<file path="config.mk">
export PLATFORM = ihp-sg13g2
export DESIGN_NAME = rst_sequencer
export DESIGN_NICKNAME = d
export VERILOG_FILES = /design/src/rtl/rst_seq_pkg.sv /design/src/rtl/rst_seq_timer.sv /design/src/rtl/rst_sequencer.sv
export SDC_FILE = /design/constraint.sdc
export NUM_CORES = 1
export LEC_CHECK = 0
export BUFFER_PORTS_ARGS = -buffer_cell sg13g2_buf_1
export CAP_MARGIN = 30
export CORE_MARGIN = 20
export CORE_UTILIZATION = 45
export CTS_BUF_LIST = sg13g2_buf_16
export DETAILED_ROUTE_END_ITERATION = 7
export GPL_ROUTABILITY_DRIVEN = 0
export HOLD_SLACK_MARGIN = 0.08
export PLACE_DENSITY_LB_ADDON = 0.12
export SYNTH_ARGS = -nofsm -noshare
export SYNTH_HDL_FRONTEND = slang
export SYNTH_HIERARCHICAL = 1
export SYNTH_SLANG_ARGS = --single-unit
</file>
<file path="constraint.sdc">
create_clock -name clk -period 1.9 [get_ports clk]
set_input_delay 0.38 -clock clk [delete_from_list [all_inputs] [get_ports clk]]
set_output_delay 0.38 -clock clk [all_outputs]
set_load 0.02 [all_outputs]
</file>
<file path="src/rtl/rst_seq_pkg.sv">
// rst_seq_pkg: shared state type and default parameters for rst_sequencer.
// Config macro RST_SEQUENCER_ACK_EN is consumed by rst_sequencer.
package rst_seq_pkg;

    typedef enum logic [2:0] {
        WAIT_LOCK = 3'd0,
        HOLD      = 3'd1,
        WAIT_ACK  = 3'd2,
        GAP       = 3'd3,
        DONE      = 3'd4,
        ERROR     = 3'd5
    } rst_seq_state_t;

    localparam int DEF_NUM_DOMAINS = 3;
    localparam int DEF_HOLD_CYCLES = 16;
    localparam int DEF_ACK_TIMEOUT = 256;

    function automatic int max_int(input int a, input int b);
        return (a > b) ? a : b;
    endfunction

endpackage

</file>
<file path="src/rtl/rst_seq_timer.sv">
// rst_seq_timer: loadable saturating down-counter, tc high while count is zero.
// Used for hold, gap and ack-timeout intervals.
module rst_seq_timer #(
    parameter int W = 8
) (
    input  logic         clk,
    input  logic         rstin,
    input  logic         load,
    input  logic [W-1:0] load_val,
    output logic         tc
);

    logic [W-1:0] cnt_q;
    logic [W-1:0] cnt_d;

    always_comb begin
        cnt_d = cnt_q;
        if (load) begin
            cnt_d = load_val;
        end else if (cnt_q != '0) begin
            cnt_d = cnt_q - W'(1);
        end
    end

    always_ff @(posedge clk) begin
        if (rstin) begin
            cnt_q <= '0;
        end else begin
            cnt_q <= cnt_d;
        end
    end

    assign tc = (cnt_q == '0);

endmodule

</file>
<file path="src/rtl/rst_sequencer.sv">
// rst_sequencer: releases reset domains in index order after pll lock.
// Define RST_SEQUENCER_ACK_EN to gate each release on the previous domain's ack.
module rst_sequencer
    import rst_seq_pkg::*;
#(
    parameter int NUM_DOMAINS = DEF_NUM_DOMAINS,
    parameter int HOLD_CYCLES = DEF_HOLD_CYCLES,
    parameter int ACK_TIMEOUT = DEF_ACK_TIMEOUT
) (
    input  logic                         clk,
    input  logic                         rstin,
    input  logic                         pll_lock,
    input  logic                         sw_rst_req,
    input  logic [NUM_DOMAINS-1:0]       dom_ack,
    output logic [NUM_DOMAINS-1:0]       dom_rst,
    output logic                         seq_done,
    output logic                         seq_err,
    output logic [$clog2(NUM_DOMAINS):0] cur_stage
);

    localparam int SW = $clog2(NUM_DOMAINS) + 1;
    localparam int CW = $clog2(max_int(HOLD_CYCLES, ACK_TIMEOUT)) + 1;
    localparam logic [CW-1:0] HOLD_LD = CW'(HOLD_CYCLES - 1);
`ifdef RST_SEQUENCER_ACK_EN
    localparam logic [CW-1:0] WAIT_LD = CW'(ACK_TIMEOUT - 1);
`else
    localparam logic [CW-1:0] WAIT_LD = HOLD_LD;
`endif

    rst_seq_state_t          state_q, state_d;
    logic [SW-1:0]           stage_q, stage_d;
    logic [NUM_DOMAINS-1:0]  dom_rst_q, dom_rst_d;
    logic                    done_q, done_d;
    logic                    err_q, err_d;

    logic                    load;
    logic [CW-1:0]           load_val;
    logic                    tc;
    logic [SW-1:0]           stage_nx;
    logic [NUM_DOMAINS-1:0]  rel_nx;
    logic                    last;

    rst_seq_timer #(.W(CW)) u_timer (
        .clk      (clk),
        .rstin    (rstin),
        .load     (load),
        .load_val (load_val),
        .tc       (tc)
    );

    assign stage_nx = stage_q + SW'(1);
    assign last     = (stage_q == SW'(NUM_DOMAINS - 1));

    always_comb begin
        rel_nx = '0;
        for (int i = 0; i < NUM_DOMAINS; i++) begin
            if (stage_nx == SW'(i)) rel_nx[i] = 1'b1;
        end
    end

`ifdef RST_SEQUENCER_ACK_EN
    logic [NUM_DOMAINS-1:0] cur_oh;
    logic                   ack_hit;

    // Only the ack of the domain currently being waited on counts.
    always_comb begin
        cur_oh = '0;
        for (int i = 0; i < NUM_DOMAINS; i++) begin
            if (stage_q == SW'(i)) cur_oh[i] = 1'b1;
        end
    end

    assign ack_hit = |(dom_ack & cur_oh);
`else
    logic unused_ack;
    assign unused_ack = ^dom_ack;
`endif

    always_comb begin
        state_d   = state_q;
        stage_d   = stage_q;
        dom_rst_d = dom_rst_q;
        done_d    = done_q;
        err_d     = err_q;
        load      = 1'b0;
        load_val  = '0;
        if (!pll_lock && state_q != WAIT_LOCK) begin
            state_d   = WAIT_LOCK;
            dom_rst_d = '1;
            done_d    = 1'b0;
            stage_d   = '0;
            load      = 1'b1;
        end else if (sw_rst_req) begin
            dom_rst_d = '1;
            done_d    = 1'b0;
            err_d     = 1'b0;
            stage_d   = '0;
            load      = 1'b1;
            if (pll_lock) begin
                state_d  = HOLD;
                load_val = HOLD_LD;
            end else begin
                state_d  = WAIT_LOCK;
            end
        end else begin
            unique case (state_q)
                WAIT_LOCK: begin
                    if (pll_lock) begin
                        state_d  = HOLD;
                        load     = 1'b1;
                        load_val = HOLD_LD;
                    end
                end
                HOLD: begin
                    if (tc) begin
                        dom_rst_d[0] = 1'b0;
                        stage_d      = '0;
                        state_d      = WAIT_ACK;
                        load         = 1'b1;
                        load_val     = WAIT_LD;
                    end
                end
                WAIT_ACK: begin
`ifdef RST_SEQUENCER_ACK_EN
                    // Timeout is checked first so a coincident ack loses.
                    if (tc) begin
                        state_d   = ERROR;
                        dom_rst_d = '1;
                        done_d    = 1'b0;
                        err_d     = 1'b1;
                        stage_d   = '0;
                        load      = 1'b1;
                    end else if (ack_hit) begin
                        load = 1'b1;
                        if (last) begin
                            state_d = DONE;
                            done_d  = 1'b1;
                        end else begin
                            state_d  = GAP;
                            load_val = HOLD_LD;
                        end
                    end
`else
                    if (tc) begin
                        load = 1'b1;
                        if (last) begin
                            state_d = DONE;
                            done_d  = 1'b1;
                        end else begin
                            dom_rst_d = dom_rst_q & ~rel_nx;
                            stage_d   = stage_nx;
                            load_val  = HOLD_LD;
                        end
                    end
`endif
                end
                GAP: begin
                    if (tc) begin
                        dom_rst_d = dom_rst_q & ~rel_nx;
                        stage_d   = stage_nx;
                        state_d   = WAIT_ACK;
                        load      = 1'b1;
                        load_val  = WAIT_LD;
                    end
                end
                DONE, ERROR: begin
                end
                default: begin
                    state_d = WAIT_LOCK;
                end
            endcase
        end
    end

    always_ff @(posedge clk) begin
        if (rstin) begin
            state_q   <= WAIT_LOCK;
            stage_q   <= '0;
            dom_rst_q <= '1;
            done_q    <= 1'b0;
            err_q     <= 1'b0;
        end else begin
            state_q   <= state_d;
            stage_q   <= stage_d;
            dom_rst_q <= dom_rst_d;
            done_q    <= done_d;
            err_q     <= err_d;
        end
    end

    assign dom_rst   = dom_rst_q;
    assign seq_done  = done_q;
    assign seq_err   = err_q;
    assign cur_stage = stage_q;

endmodule

</file>
After elaboration in Yosys (flattened, before gate mapping)
Index checks and enable logic that the tools add are counted.

word-level totals
  output and inout bits = 8
  flip-flop bits (word level) = 19
  input port bits = 7
  logic and storage cells = 81

operators by class
  add/subtract/negate cells = 2
  equality and inequality tests = 17
  multiplexer cells = 35
  bitwise logic cells = 2
  reduce and logical (&&, ||, !) cells = 19

operator list
  kind                                                                 count
  9-bit two-way mux                                                    5
  3-bit two-way mux                                                    12
  9-bit one-hot mux with 3 select lines                                1
  3-bit by 2-bit == test with 1-bit output (second input constant)     4
  4-bit two-way mux                                                    3
  3-bit one-hot mux with 4 select lines                                1
  2-bit inequality test (second input constant)                        5
  5-bit AND reduction                                                  2
  9-bit logical NOT                                                    1
  1-bit two-way mux                                                    9
  3-bit inequality test (second input constant)                        3
  3-bit one-hot mux with 3 select lines                                1
  9-bit nonzero test                                                   1
  9-bit by 1-bit subtractor with 9-bit output (second input constant)  1
  3-bit by 1-bit == test with 1-bit output (second input constant)     2
  3-bit == test (second input constant)                                2
  3-bit logical NOT                                                    2
  3-bit nonzero test                                                   2
  2-bit OR reduction                                                   3
  3-bit OR reduction                                                   2
  2-bit one-hot mux with 2 select lines                                1
  4-bit AND reduction                                                  1
  2-bit nonzero test                                                   2
  3-bit by 1-bit adder with 3-bit output (second input constant)       1
  8 further kinds                                                      8

Depth between registers and ports, before layout
Gate-level depths: netlist (run 1).

  word-level depth = 8
  gate-level depth with buffers = 10
  gate-level depth less buffers = 9

Hierarchy
The synthesis (run 1) kept the hierarchy.

by module, submodules not included
  module         area each (um^2)  cells an instance  sequential area each (um^2)  times used
  rst_sequencer  1043.2            68                 489.9                        1
  rst_seq_timer  963.4             63                 440.9                        1

Least setup slack after synthesis (run 1)
Ideal clock, no wire load.

  path type = flip-flop to flip-flop
  from = reg u_timer.cnt_q[0]
  to = reg u_timer.cnt_q[7]
  path slack = 437 ps
  required time = 1772 ps
  setup time = 128 ps
  buffers on the path = 2
  stages on the path, launching flop included = 11
  arrival time = 1335 ps
  cell sequence = dfrbpq_1 nor4_2 nand3_1 buf_4 inv_1 o21ai_1 mux2_1 nand2_1 buf_4 nor3_1 nor3_1

between the ends
  cells in the longest elaborated chain, start to end = 6

RTL lines
  element                                                  line                                                              RTL
  start: declaration                                       rst_seq_timer.sv:13                                               logic [W-1:0] cnt_q;
  start signal: assignment                                 rst_seq_timer.sv:29                                               cnt_q <= cnt_d;
  9-bit logical NOT *                                      rst_seq_timer.sv:33                                               assign tc = (cnt_q == '0);
  named net tc                                             rst_sequencer.sv:38                                               logic tc;
  1-bit two-way mux *                                      rst_sequencer.sv:115, rst_sequencer.sv:144, rst_sequencer.sv:158
  1-bit one-hot mux with 2 select lines *                  rst_sequencer.sv:106                                              unique case (state_q)
  1-bit two-way mux *                                      rst_sequencer.sv:93                                               end else if (sw_rst_req) begin
  1-bit two-way mux *                                      rst_sequencer.sv:87                                               if (!pll_lock && state_q != WAIT_LOCK) begin
  named net load                                           rst_sequencer.sv:36                                               logic load;
  9-bit two-way mux or 2-bit nonzero test (tied branches)  --

The timed path passes the listed nets; every way through them passes the cells marked *. The select of a mux whose other input is x is not followed.
A chain may end at the register's enable or synchronous reset.

Worst setup path in the final report (run 1)
  from = reg u_timer.cnt_q[0]
  to = reg u_timer.cnt_q[5]

Same word-level chain as after synthesis.

==> run_results.csv, run 1 <==
group,metric,value,unit
global_route,grt_max_degree,9,
worst_hold_path,hp-class,"reg -> reg",
timing,clock_skew,0.00153,ns
layout,nets,182,
timing,fin_crit,1.52,ns
setup_path,endpoint,"u_timer/cnt_q[5]",
detailed_routing,post_drt_wl_per_cell,18.8,µm
timing,drv_fanout,0,
detailed_routing,drt_first_pass_iters,4,
clock_tree,htree_levels,2,
detailed_routing,via_per_inst,5.47,
setup_path,reg2regPathDepth,10,
synth,ys.warnings.count,4,
power,peakVddDrop,4.02,mV
floorplanning,ioPinCount,15,
synth,ys_seq_area_share,46.4,%
timing,finalSetupViolCount,0,
setup_path,path_buf_inv,2,
synth,synth_area_leaders,"dfrbpq_1 46%, a21oi_1 5.4%, o21ai_1 4.5%, nor2_1 4.3%, nand3_1 3.6%",
synth,synth_seq_cells,19,
clock_tree,cts_setup_buffers,0,
layout,final_cells,174,
setup_path,crit_type,"reg -> reg",
power,p_leak,107,nW
setup_path,crit_path_max_incr_delay,0.21,ns
layout,nFillCells,219,
detailed_routing,drt-initial-drc-count,60,
layout,antenna_cells,0,
synth,synth_top_cells_by_count,"19 x dfrbpq_1, 12 x a21oi_1, 12 x nor2_1",
setup_path,r2r_start,"u_timer/cnt_q[0]",
worst_hold_path,whs_path_depth,2,
power,power,1.19,mW
clock_tree,holdBufCountCts,0,
setup_path,end_kind,"flop",
power,switchingPower,0.204,mW
detailed_routing,drc_errors,0,
placed_design,dp.cells,168,
power,pwr-share-seq,48.1,%
setup_path,cp.required,1.91,ns
floorplanning,die_h,107,µm
setup_path,cp_num_cells,10,
setup_path,path_max_fanout,7,
layout,syn_to_final_growth,24.2,%
detailed_routing,vias,952,
setup_path,crit_arrival,1.53,ns
setup_path,worstSetupStartpoint,"u_timer/cnt_q[0]",
setup_path,critPathTopFamily,"simple AND/OR/NAND/NOR gates",
power,switching_share,17.2,%
setup_path,cp-start-kind,"flop",
detailed_routing,ant_nets,0,
floorplanning,dieWidth,107,µm
clock_tree,clockRootBuffer,"buf_16",
power,p_int,0.981,mW
clock_tree,cts_tree,"built",
power,combPwrFrac,8.3,%
clock_tree,clock-sinks,19,
run_status,outcome,"completed",
timing,tightest_slew,0.414,ns
clock_tree,clk_pin_slew_worst_paths,0.02,ns
setup_path,crit_slowest_cell,"dfrbpq_1",
global_route,grt_pass1_wl,5540,µm
synth,syn-cell-area,2010,µm²
floorplanning,coreArea,4010,µm²
synth,synthFlopType,"dfrbpq_1",
timing,fmax,0.659,GHz
setup_path,reg2reg_to,"u_timer/cnt_q[5]",
floorplanning,std_cell_rows,16,
synth,synth_top_area_share,46.4,%
floorplanning,start_util,50.1,%
global_route,grt_overflow,0,
floorplanning,tapCellCount,0,
clock_tree,cts_resized,0,
global_route,grt_pass1_vias,997,
synth,syn_avg_cell_area,15.3,µm²
timing,hold_viol,0,
power,power_density,475,nW/µm²
setup_path,cp_cell_sequence,"nor4_2 -> nand3_1 -> inv_1 -> o21ai_1 -> mux2_1 -> nand2_1 -> buf_1 -> or2_1 -> nand2b_1 -> o21ai_1",
timing,rsz0062_at_grt,"no",
placed_design,portBuffers,10,
setup_path,regToRegSetupSlack,0.38,ns
placed_design,dpl.hpwl,2510,µm
layout,drive_above_1_share,4.60,%
power,p_clk_share,43.7,%
clock_tree,clock_latency,0.13,ns
timing,finalMaxSlewViolations,0,
timing,fin_crit_sh,79.8,%
synth,synth_area_leader_cell,"dfrbpq_1",
synth,synthesis.instances,131,
global_route,antenna_found_initial,0,
clock_tree,ctsLongestPathBuffers,2,
synth,synth.most_common_cell,"dfrbpq_1",
clock_tree,numCtsBuffers,5,
floorplanning,dieArea,11400,µm²
timing,slew_headroom,83.5,%
flow_run,drv_cap,0,
synth,ys_types,28,
detailed_routing,routed_wl,3280,µm
setup_path,cpMostUsedCell,"o21ai_1",
timing,finalSetupTns,0,ns
global_route,grt_usage,4.52,%
[area by class of cell]
cell class	instances	area [µm²]	area share (%)
multi-input cells	96	963	38.6
flip-flops and latches	19	931	37.3
clock buffers	5	227	9.10
tie cells	25	181	7.28
repair buffers	18	131	5.24
inverters	10	54.4	2.18
clock inverters	1	5.44	0.218
[per-layer routing]
layer | track usage, % | up-vias | wire (µm)
Metal4 | 0 | 0 | 87
Metal5 | 0 | - | 0
Metal2 | 11.6 | 399 | 1660
Metal3 | 7.08 | 21 | 1530
Metal1 | - | 532 | -
[kinds of logic after synthesis]
kind of cell / Yosys count / share of synthesized area (%)
mux: 2 / 1.81
other cells: 3 / 1.09
buf+inv: 13 / 4.52
compound gates: 31 / 15.3
xor+xnor: 4 / 2.89
flops: 19 / 46.4
simple gates: 59 / 28.0
[stage by stage]
step | instance area [µm²] | hold slack, ns | util [%] | setup WS, ns
after detailed placement | 2260 | 0.295 | 56.4 | 0.406
after global routing | 2490 | 0.313 | 62.2 | 0.252
after CTS | 2490 | 0.302 | 62.2 | 0.391
after global placement | 2260 | 0.282 | 56.4 | 0.422
final | 2490 | 0.297 | 62.2 | 0.383
after floorplan | 2170 | 0.281 | - | 0.437
[power by group through the flow]
stage | Sequential (mW) | Combinational (mW) | Clock, mW
CTS | 0.570 | 0.0968 | 0.522
finish | 0.569 | 0.0981 | 0.517
global route | 0.572 | 0.110 | 0.541
detailed placement | 0.573 | 0.0955 | 0
global placement | 0.572 | 0.0938 | 0
floorplan | 0.570 | 0.0774 | 0
[sequential cells by signal (all words and copies together) (netlist names)]
signal         cells
state_q            3
seq_done           1
u_timer/cnt_q      9
cur_stage          3
dom_rst            3
[cells in the final DEF (no fill, tap or decap), types with 4 or more instances in the layout]
cell and n:
dfrbpq_1 19, tiehi 19, buf_1 18, nor2_1 12, a21oi_1 12, inv_1 11, o21ai_1 10, nand2_1 9
nand3_1 8, tielo 6, nor3_1 5, a21o_1 5, buf_16 5, nand3b_1 4, nand2b_1 4, a22oi_1 4
nor2b_1 4
[worst reg2reg max path: stages, from the launching register on]
cell      delay (ns)
dfrbpq_1        0.21
nor4_2          0.18
nand3_1         0.12
inv_1           0.13
o21ai_1         0.09
mux2_1          0.12
nand2_1         0.09
buf_1           0.16
or2_1           0.14
nand2b_1        0.08
o21ai_1         0.06
[how the worst min path moves through the flow]
stage | start | end | slack [ns]
finish | seq_done | seq_done | 0.30
global route | seq_done | seq_done | 0.31
CTS | seq_done | seq_done | 0.30
detailed placement | seq_done | seq_done | 0.29
global placement | seq_done | seq_done | 0.28
floorplan | u_timer/cnt_q[8] | u_timer/cnt_q[8] | 0.28
Power figures use the tool's default switching activity.
==> inputs of run 2 (changes only) <==
Settings changed: ABC_AREA set to 1.
Clock period 1.9 ns to 1.5 ns, I/O delays scaled along.
==> run 2 against run 1 <==
  * Worst hold slack worse by 0.013 ns
  * Wire length up 29%
  * Total power up 100%
==> run_results.csv, run 2 <==
group,metric,value,unit
setup_path,cpMostUsedCell,"nor2_2",
detailed_routing,metal2Wirelength,2560,µm
worst_hold_path,whs_path_depth,2,
synth,synthFlopType,"dfrbpq_1",
setup_path,regToRegSetupSlack,0.01,ns
layout,top_register,"u_timer/cnt_q",
timing,tightest_slew,0.285,ns
synth,synth_seq_cells,19,
power,power_density,805,nW/µm²
floorplanning,std_cell_rows,17,
clock_tree,clock_latency,0.13,ns
floorplanning,coreArea,4410,µm²
floorplanning,ioPinCount,15,
synth,syn_avg_cell_area,12.8,µm²
floorplanning,die_h,109,µm
timing,rsz0062_at_grt,"yes",
setup_path,path_buf_inv,2,
timing,fin_crit_sh,99.2,%
timing,fin_crit,1.49,ns
floorplanning,dieArea,11900,µm²
detailed_routing,drt_first_pass_iters,4,
detailed_routing,post_drt_wl_per_cell,17.5,µm
detailed_routing,route.metal3.wl,1500,µm
clock_tree,clk_pin_slew_worst_paths,0.02,ns
detailed_routing,dr_wl_metal4,168,µm
worst_hold_path,hp-class,"reg -> reg",
clock_tree,numCtsBuffers,5,
synth,ys_types,22,
global_route,grt_max_degree,9,
global_route,grt_usage,5.08,%
clock_tree,htree_levels,2,
power,p_leak,105,nW
synth,ys.warnings.count,4,
synth,syn-cell-area,2150,µm²
timing,finalMaxSlewViolations,0,
detailed_routing,ant_nets,0,
floorplanning,tapCellCount,0,
setup_path,cp_cell_sequence,"nor2_2 -> nand3_1 -> nor2_2 -> nand4_1 -> nor2_2 -> inv_2 -> nor3_2 -> nand3_1 -> o21ai_1 -> buf_2 -> nand2_1 -> a21oi_1",
timing,clock_skew,0.000872,ns
synth,synthesis.instances,168,
synth,synth.most_common_cell,"nand2_1",
global_route,antenna_found_initial,0,
global_route,grt_overflow,0,
timing,drv_fanout,0,
detailed_routing,routed_wl,4230,µm
synth,ys_seq_area_share,43.3,%
layout,largest_reg_flops,9,
timing,hold_viol,0,
setup_path,path_max_fanout,4,
flow_run,drv_cap,0,
timing,finalSetupViolCount,0,
setup_path,cp.required,1.50,ns
setup_path,cp-start-kind,"flop",
floorplanning,dieWidth,109,µm
layout,drive_above_1_share,17.8,%
clock_tree,clockRootBuffer,"buf_16",
layout,final_common_cell,"buf_1",
layout,final_util,67.3,%
detailed_routing,drc_errors,0,
worst_hold_path,hold_path_end,"dom_rst[2]",
synth,synth_top_area_share,43.3,%
setup_path,crit_arrival,1.49,ns
power,power,2.39,mW
detailed_routing,via_per_inst,5.24,
global_route,grt_pass1_wl,6870,µm
layout,antenna_cells,0,
setup_path,end_kind,"flop",
placed_design,portBuffers,10,
layout,nFillCells,237,
floorplanning,start_util,48.7,%
timing,fmax,0.672,GHz
setup_path,crit_slowest_cell,"dfrbpq_2",
detailed_routing,drt-initial-drc-count,56,
layout,final_cell_mix,"42 x buf_1, 34 x nand2_1, 19 x inv_1, 19 x tiehi, 18 x dfrbpq_1",
detailed_routing,vias,1269,
synth,synth_top_cells_by_count,"39 x nand2_1, 20 x inv_1, 19 x dfrbpq_1",
layout,nets,250,
setup_path,crit_path_max_incr_delay,0.18,ns
timing,slew_headroom,88.6,%
layout,syn_to_final_growth,38.2,%
synth,synth_area_leaders,"dfrbpq_1 43%, nand2_1 13%, a21oi_1 7.2%, inv_1 5.1%, nor2_1 5.1%",
placed_design,dpl.hpwl,2960,µm
run_status,outcome,"completed",
clock_tree,cts_tree,"built",
global_route,grt_pass1_vias,1219,
setup_path,crit_type,"reg -> reg",
setup_path,r2r_start,"u_timer/cnt_q[1]",
setup_path,reg2reg_to,"u_timer/cnt_q[2]",
clock_tree,clock-sinks,19,
clock_tree,ctsLongestPathBuffers,2,
setup_path,critPathTopFamily,"simple AND/OR/NAND/NOR gates",
power,peakVddDrop,9.34,mV
synth,synth_area_leader_cell,"dfrbpq_1",
setup_path,reg2regPathDepth,12,
worst_hold_path,min_from,"dom_rst[2]",
-- run 2: cell types whose count changed after synthesis, sizes merged, moves of 3 or more --
cell / before / now
nor2: 13 / 21
nand2: 9 / 40
a21o: 5 / 0
nand3b: 4 / 0
xor2: 3 / 0
nor4: 4 / 0
or4: 3 / 0
inv: 10 / 24
a22oi: 4 / 1
nand4: 1 / 5
a21oi: 12 / 17
-- run 2: stage by stage --
step	instances	hold slack (ns)	TNS (ns)	instance area [µm²]	setup WS, ns
5_1_grt	242	0.308	-1.15	2970	-0.119
3_3_place_gp	211	0.277	0	2460	0.0434
2_1_floorplan	190	0.327	0	2310	0.0306
4_1_cts	230	0.288	0	2790	0.00945
6_report	242	0.284	0	2970	0.0113
3_5_place_dp	211	0.282	0	2460	0.00216
-- run 2: logic make-up after synthesis --
family                 Yosys count  share of synthesized area [%]
and+or+nand+nor                 90                           35.1
AOI/OAI and AO/OA               30                           12.8
buffers and inverters           26                           7.77
DFF                             19                           43.3
other                            3                           1.01
-- run 2: worst max-delay path by stage --
stage	from	end	cells past startpoint
2_1_floorplan	u_timer/cnt_q[0]	u_timer/cnt_q[2]	13
3_3_place_gp	u_timer/cnt_q[1]	u_timer/cnt_q[1]	13
3_5_place_dp	u_timer/cnt_q[1]	u_timer/cnt_q[2]	11
4_1_cts	u_timer/cnt_q[1]	u_timer/cnt_q[2]	11
5_1_grt	u_timer/cnt_q[1]	u_timer/cnt_q[2]	13
6_report	u_timer/cnt_q[1]	u_timer/cnt_q[2]	12
-- run 2: cell type report --
type	count	area, µm²	share of cell area (%)
Tie cell	25	181	6.11
Sequential cell	19	933	31.4
Clock buffer	5	227	7.64
Inverter	24	156	5.26
Timing Repair Buffer	48	365	12.3
Multi-Input combinational cell	120	1100	37.1
Clock inverter	1	5.44	0.183
-- run 2: worst reg2reg max path: stages, from the launching register on --
cell and delay [ns]:
dfrbpq_2 0.18, nor2_2 0.07, nand3_1 0.14, nor2_2 0.09
nand4_1 0.16, nor2_2 0.10, inv_2 0.05, nor3_2 0.10
nand3_1 0.10, o21ai_1 0.10, buf_2 0.12, nand2_1 0.07
a21oi_1 0.09
-- run 2: per-layer routing --
layer	global-route usage, %	share of wire (%)
Metal5	0	0
Metal4	0.480	4.0
Metal3	6.54	35
Metal2	14.4	61
-- run 2: power breakdown --
group          switching, mW  total (mW)  internal [mW]
Combinational          0.501       0.853          0.352
Clock                  0.169       0.656          0.486
Sequential            0.0567       0.880          0.824
Total                  0.727        2.39           1.66
-- run 2: timing repair --
item | CTS | global route
pin swaps | 3 | 10
setup endpoints to repair | 4 | 16
hold buffers | 0 | 0
gates resized for setup | 0 | 22
setup buffers | 13 | 16
cloned | 0 | 0
==> inputs of run 3 (changes only) <==
Settings changed: CORE_UTILIZATION 45 to 27.
Clock period 1.5 ns to 1.4 ns, I/O delays scaled along.
==> run 3 against run 2 <==
  * The run now ends with setup timing unresolved
  * Clock power rose by 10%
  * Wire length fell by 4.6%
  * Combinational power fell by 4.8%
  * Global-route usage fell by 1.5 points
==> run_results.csv, run 3 (same netlist as run 2, synthesis figures left out) <==
group,metric,value,unit
run_status,outcome,"finished with violations",
run_status,violations,"setup timing",
detailed_routing,drc_errors,0,
timing,finalSetupTns,-0.0896,ns
clock_tree,ctsLongestPathBuffers,2,
clock_tree,clock-sinks,19,
flow_run,drv_cap,0,
layout,top_register,"u_timer/cnt_q",
setup_path,cp-start-kind,"flop",
timing,tightest_slew,0.288,ns
timing,clock_skew,0.00244,ns
floorplanning,tapCellCount,0,
timing,hold_ws,0.286,ns
layout,register_area,934,µm²
detailed_routing,post_drt_wl_per_cell,16.9,µm
setup_path,path_max_fanout,4,
setup_path,crit_arrival,1.43,ns
clock_tree,clockRootBuffer,"buf_16",
setup_path,crit_slowest_cell,"dfrbpq_2",
worst_hold_path,min_from,"dom_rst[2]",
power,switching_share,29.6,%
layout,multi_input_area,1080,µm²
placed_design,dpl.hpwl,3070,µm
setup_path,end_kind,"flop",
setup_path,cpMostUsedCell,"nor2_2",
timing,fin_crit_sh,102,%
setup_path,path_buf_inv,2,
layout,nets,244,
global_route,grt_pass1_vias,1184,
timing,finalMaxSlewViolations,0,
placed_design,dp.cells,223,
layout,nFillCells,503,
clock_tree,holdBufCountCts,0,
power,power_density,851,nW/µm²
layout,syn_to_final_growth,35.4,%
detailed_routing,routed_wl,4030,µm
clock_tree,htree_levels,2,
global_route,grt_overflow,0,
detailed_routing,ant_nets,0,
global_route,antenna_found_initial,0,
clock_tree,clock_latency,0.13,ns
global_route,grt_pass1_wl,6540,µm
timing,hold_viol,0,
power,p_leak,288,nW
setup_path,critPathTopFamily,"simple AND/OR/NAND/NOR gates",
power,switchingPower,0.733,mW
layout,final_util,39.4,%
setup_path,reg2reg_to,"u_timer/cnt_q[2]",
timing,rsz0062_at_grt,"yes",
worst_hold_path,hp-class,"reg -> reg",
layout,antenna_cells,0,
setup_path,r2r_start,"u_timer/cnt_q[1]",
placed_design,portBuffers,10,
worst_hold_path,hold_path_end,"dom_rst[2]",
power,pwr-share-seq,38.0,%
setup_path,cp.required,1.40,ns
layout,drive_above_1_share,16.4,%
detailed_routing,drt_first_pass_iters,4,
setup_path,cp_cell_sequence,"nor2_2 -> nand3_1 -> nor2_2 -> nand4_1 -> nor2_2 -> inv_2 -> nor3_2 -> nand3_1 -> o21ai_1 -> buf_2 -> nand2_1 -> a21oi_1",
floorplanning,dieWidth,129,µm
timing,fin_ws,-0.0266,ns
layout,final_cells,238,
power,combPwrFrac,32.8,%
layout,post-route-cell-area,2910,µm²
worst_hold_path,whs_path_depth,2,
timing,fmax,0.701,GHz
clock_tree,clk_pin_slew_worst_paths,0.02,ns
floorplanning,std_cell_rows,22,
floorplanning,ioPinCount,15,
power,p_clk_share,29.2,%
floorplanning,coreArea,7380,µm²
clock_tree,cts_tree,"built",
floorplanning,die_h,129,µm
detailed_routing,drt-initial-drc-count,21,
floorplanning,start_util,29.1,%
power,peakVddDrop,8.51,mV
layout,final_cell_mix,"37 x buf_1, 33 x nand2_1, 21 x inv_1, 19 x tiehi, 17 x dfrbpq_1",
power,p_int,1.74,mW
timing,drv_fanout,0,
placed_design,placed_area,2560,µm²
power,power,2.47,mW
timing,finalSetupViolCount,8,
timing,slew_headroom,88.5,%
setup_path,crit_type,"reg -> reg",
timing,fin_crit,1.43,ns
setup_path,regToRegSetupSlack,-0.03,ns
setup_path,reg2regPathDepth,12,
detailed_routing,vias,1163,
layout,final_common_cell,"buf_1",
global_route,grt_max_degree,9,
floorplanning,dieArea,16700,µm²
setup_path,crit_path_max_incr_delay,0.18,ns
placed_design,pre_cts_slack,-0.0420,ns
detailed_routing,via_per_inst,4.89,
layout,largest_reg_flops,9,
global_route,grt_usage,3.54,%
clock_tree,numCtsBuffers,5,
-- run 3: cell count changes in the layout (fill, tap and decap cells not counted), moves of 2 or more --
cell     change
buf_1        -5
a21oi_1      +2
a21oi_2      -2
inv_1        +2
nor2_1       +2
nor2_2       -2
-- run 3: power by group through the flow --
stage / sequential, mW / clock (mW) / combinational, mW
2_1_floorplan: 0.941 / 0 / 0.503
3_3_place_gp: 0.945 / 0 / 0.725
3_5_place_dp: 0.946 / 0 / 0.728
4_1_cts: 0.941 / 0.742 / 0.746
5_1_grt: 0.951 / 0.763 / 0.912
6_report: 0.940 / 0.722 / 0.812
-- run 3: worst reg2reg max path: cells and delay by family (launching register included) --
family,cells,stage delay [ns]
compound gates,2,0.18
buf+inv,2,0.17
flops,1,0.18
simple gates,8,0.77
-- run 3: worst max path at each step --
stage / start / to / slack, ns / depth (start not counted)
after floorplan: u_timer/cnt_q[1] / u_timer/cnt_q[3] / -0.03 / 13
after global placement: u_timer/cnt_q[1] / u_timer/cnt_q[2] / -0.03 / 12
after detailed placement: u_timer/cnt_q[1] / u_timer/cnt_q[2] / -0.04 / 12
after CTS: u_timer/cnt_q[1] / u_timer/cnt_q[2] / -0.06 / 12
after global routing: u_timer/cnt_q[1] / u_timer/cnt_q[2] / -0.19 / 13
final: u_timer/cnt_q[1] / u_timer/cnt_q[2] / -0.03 / 12
-- run 3: per-layer routing --
layer   vias to the layer above  wire [µm]  track usage, %
Metal4                        0         24               0
Metal1                      671          -               -
Metal5                        -          0               0
Metal2                      486       2370            9.05
Metal3                        6       1640            5.54
-- run 3: area by class of cell --
| type | count | area share (%) |
|---|---|---|
| flip-flops and latches | 19 | 32.1 |
| inverters | 24 | 5.36 |
| tie cells | 25 | 6.24 |
| clock buffers | 5 | 7.80 |
| repair buffers | 42 | 10.8 |
| multi-input cells | 120 | 37.1 |
| clock inverters | 3 | 0.561 |
-- run 3: timing repair --
item | in CTS | in global routing
setup buffers | 2 | 5
gates resized for setup | 3 | 12
pin swaps | 4 | 11
setup endpoints to repair | 15 | 18
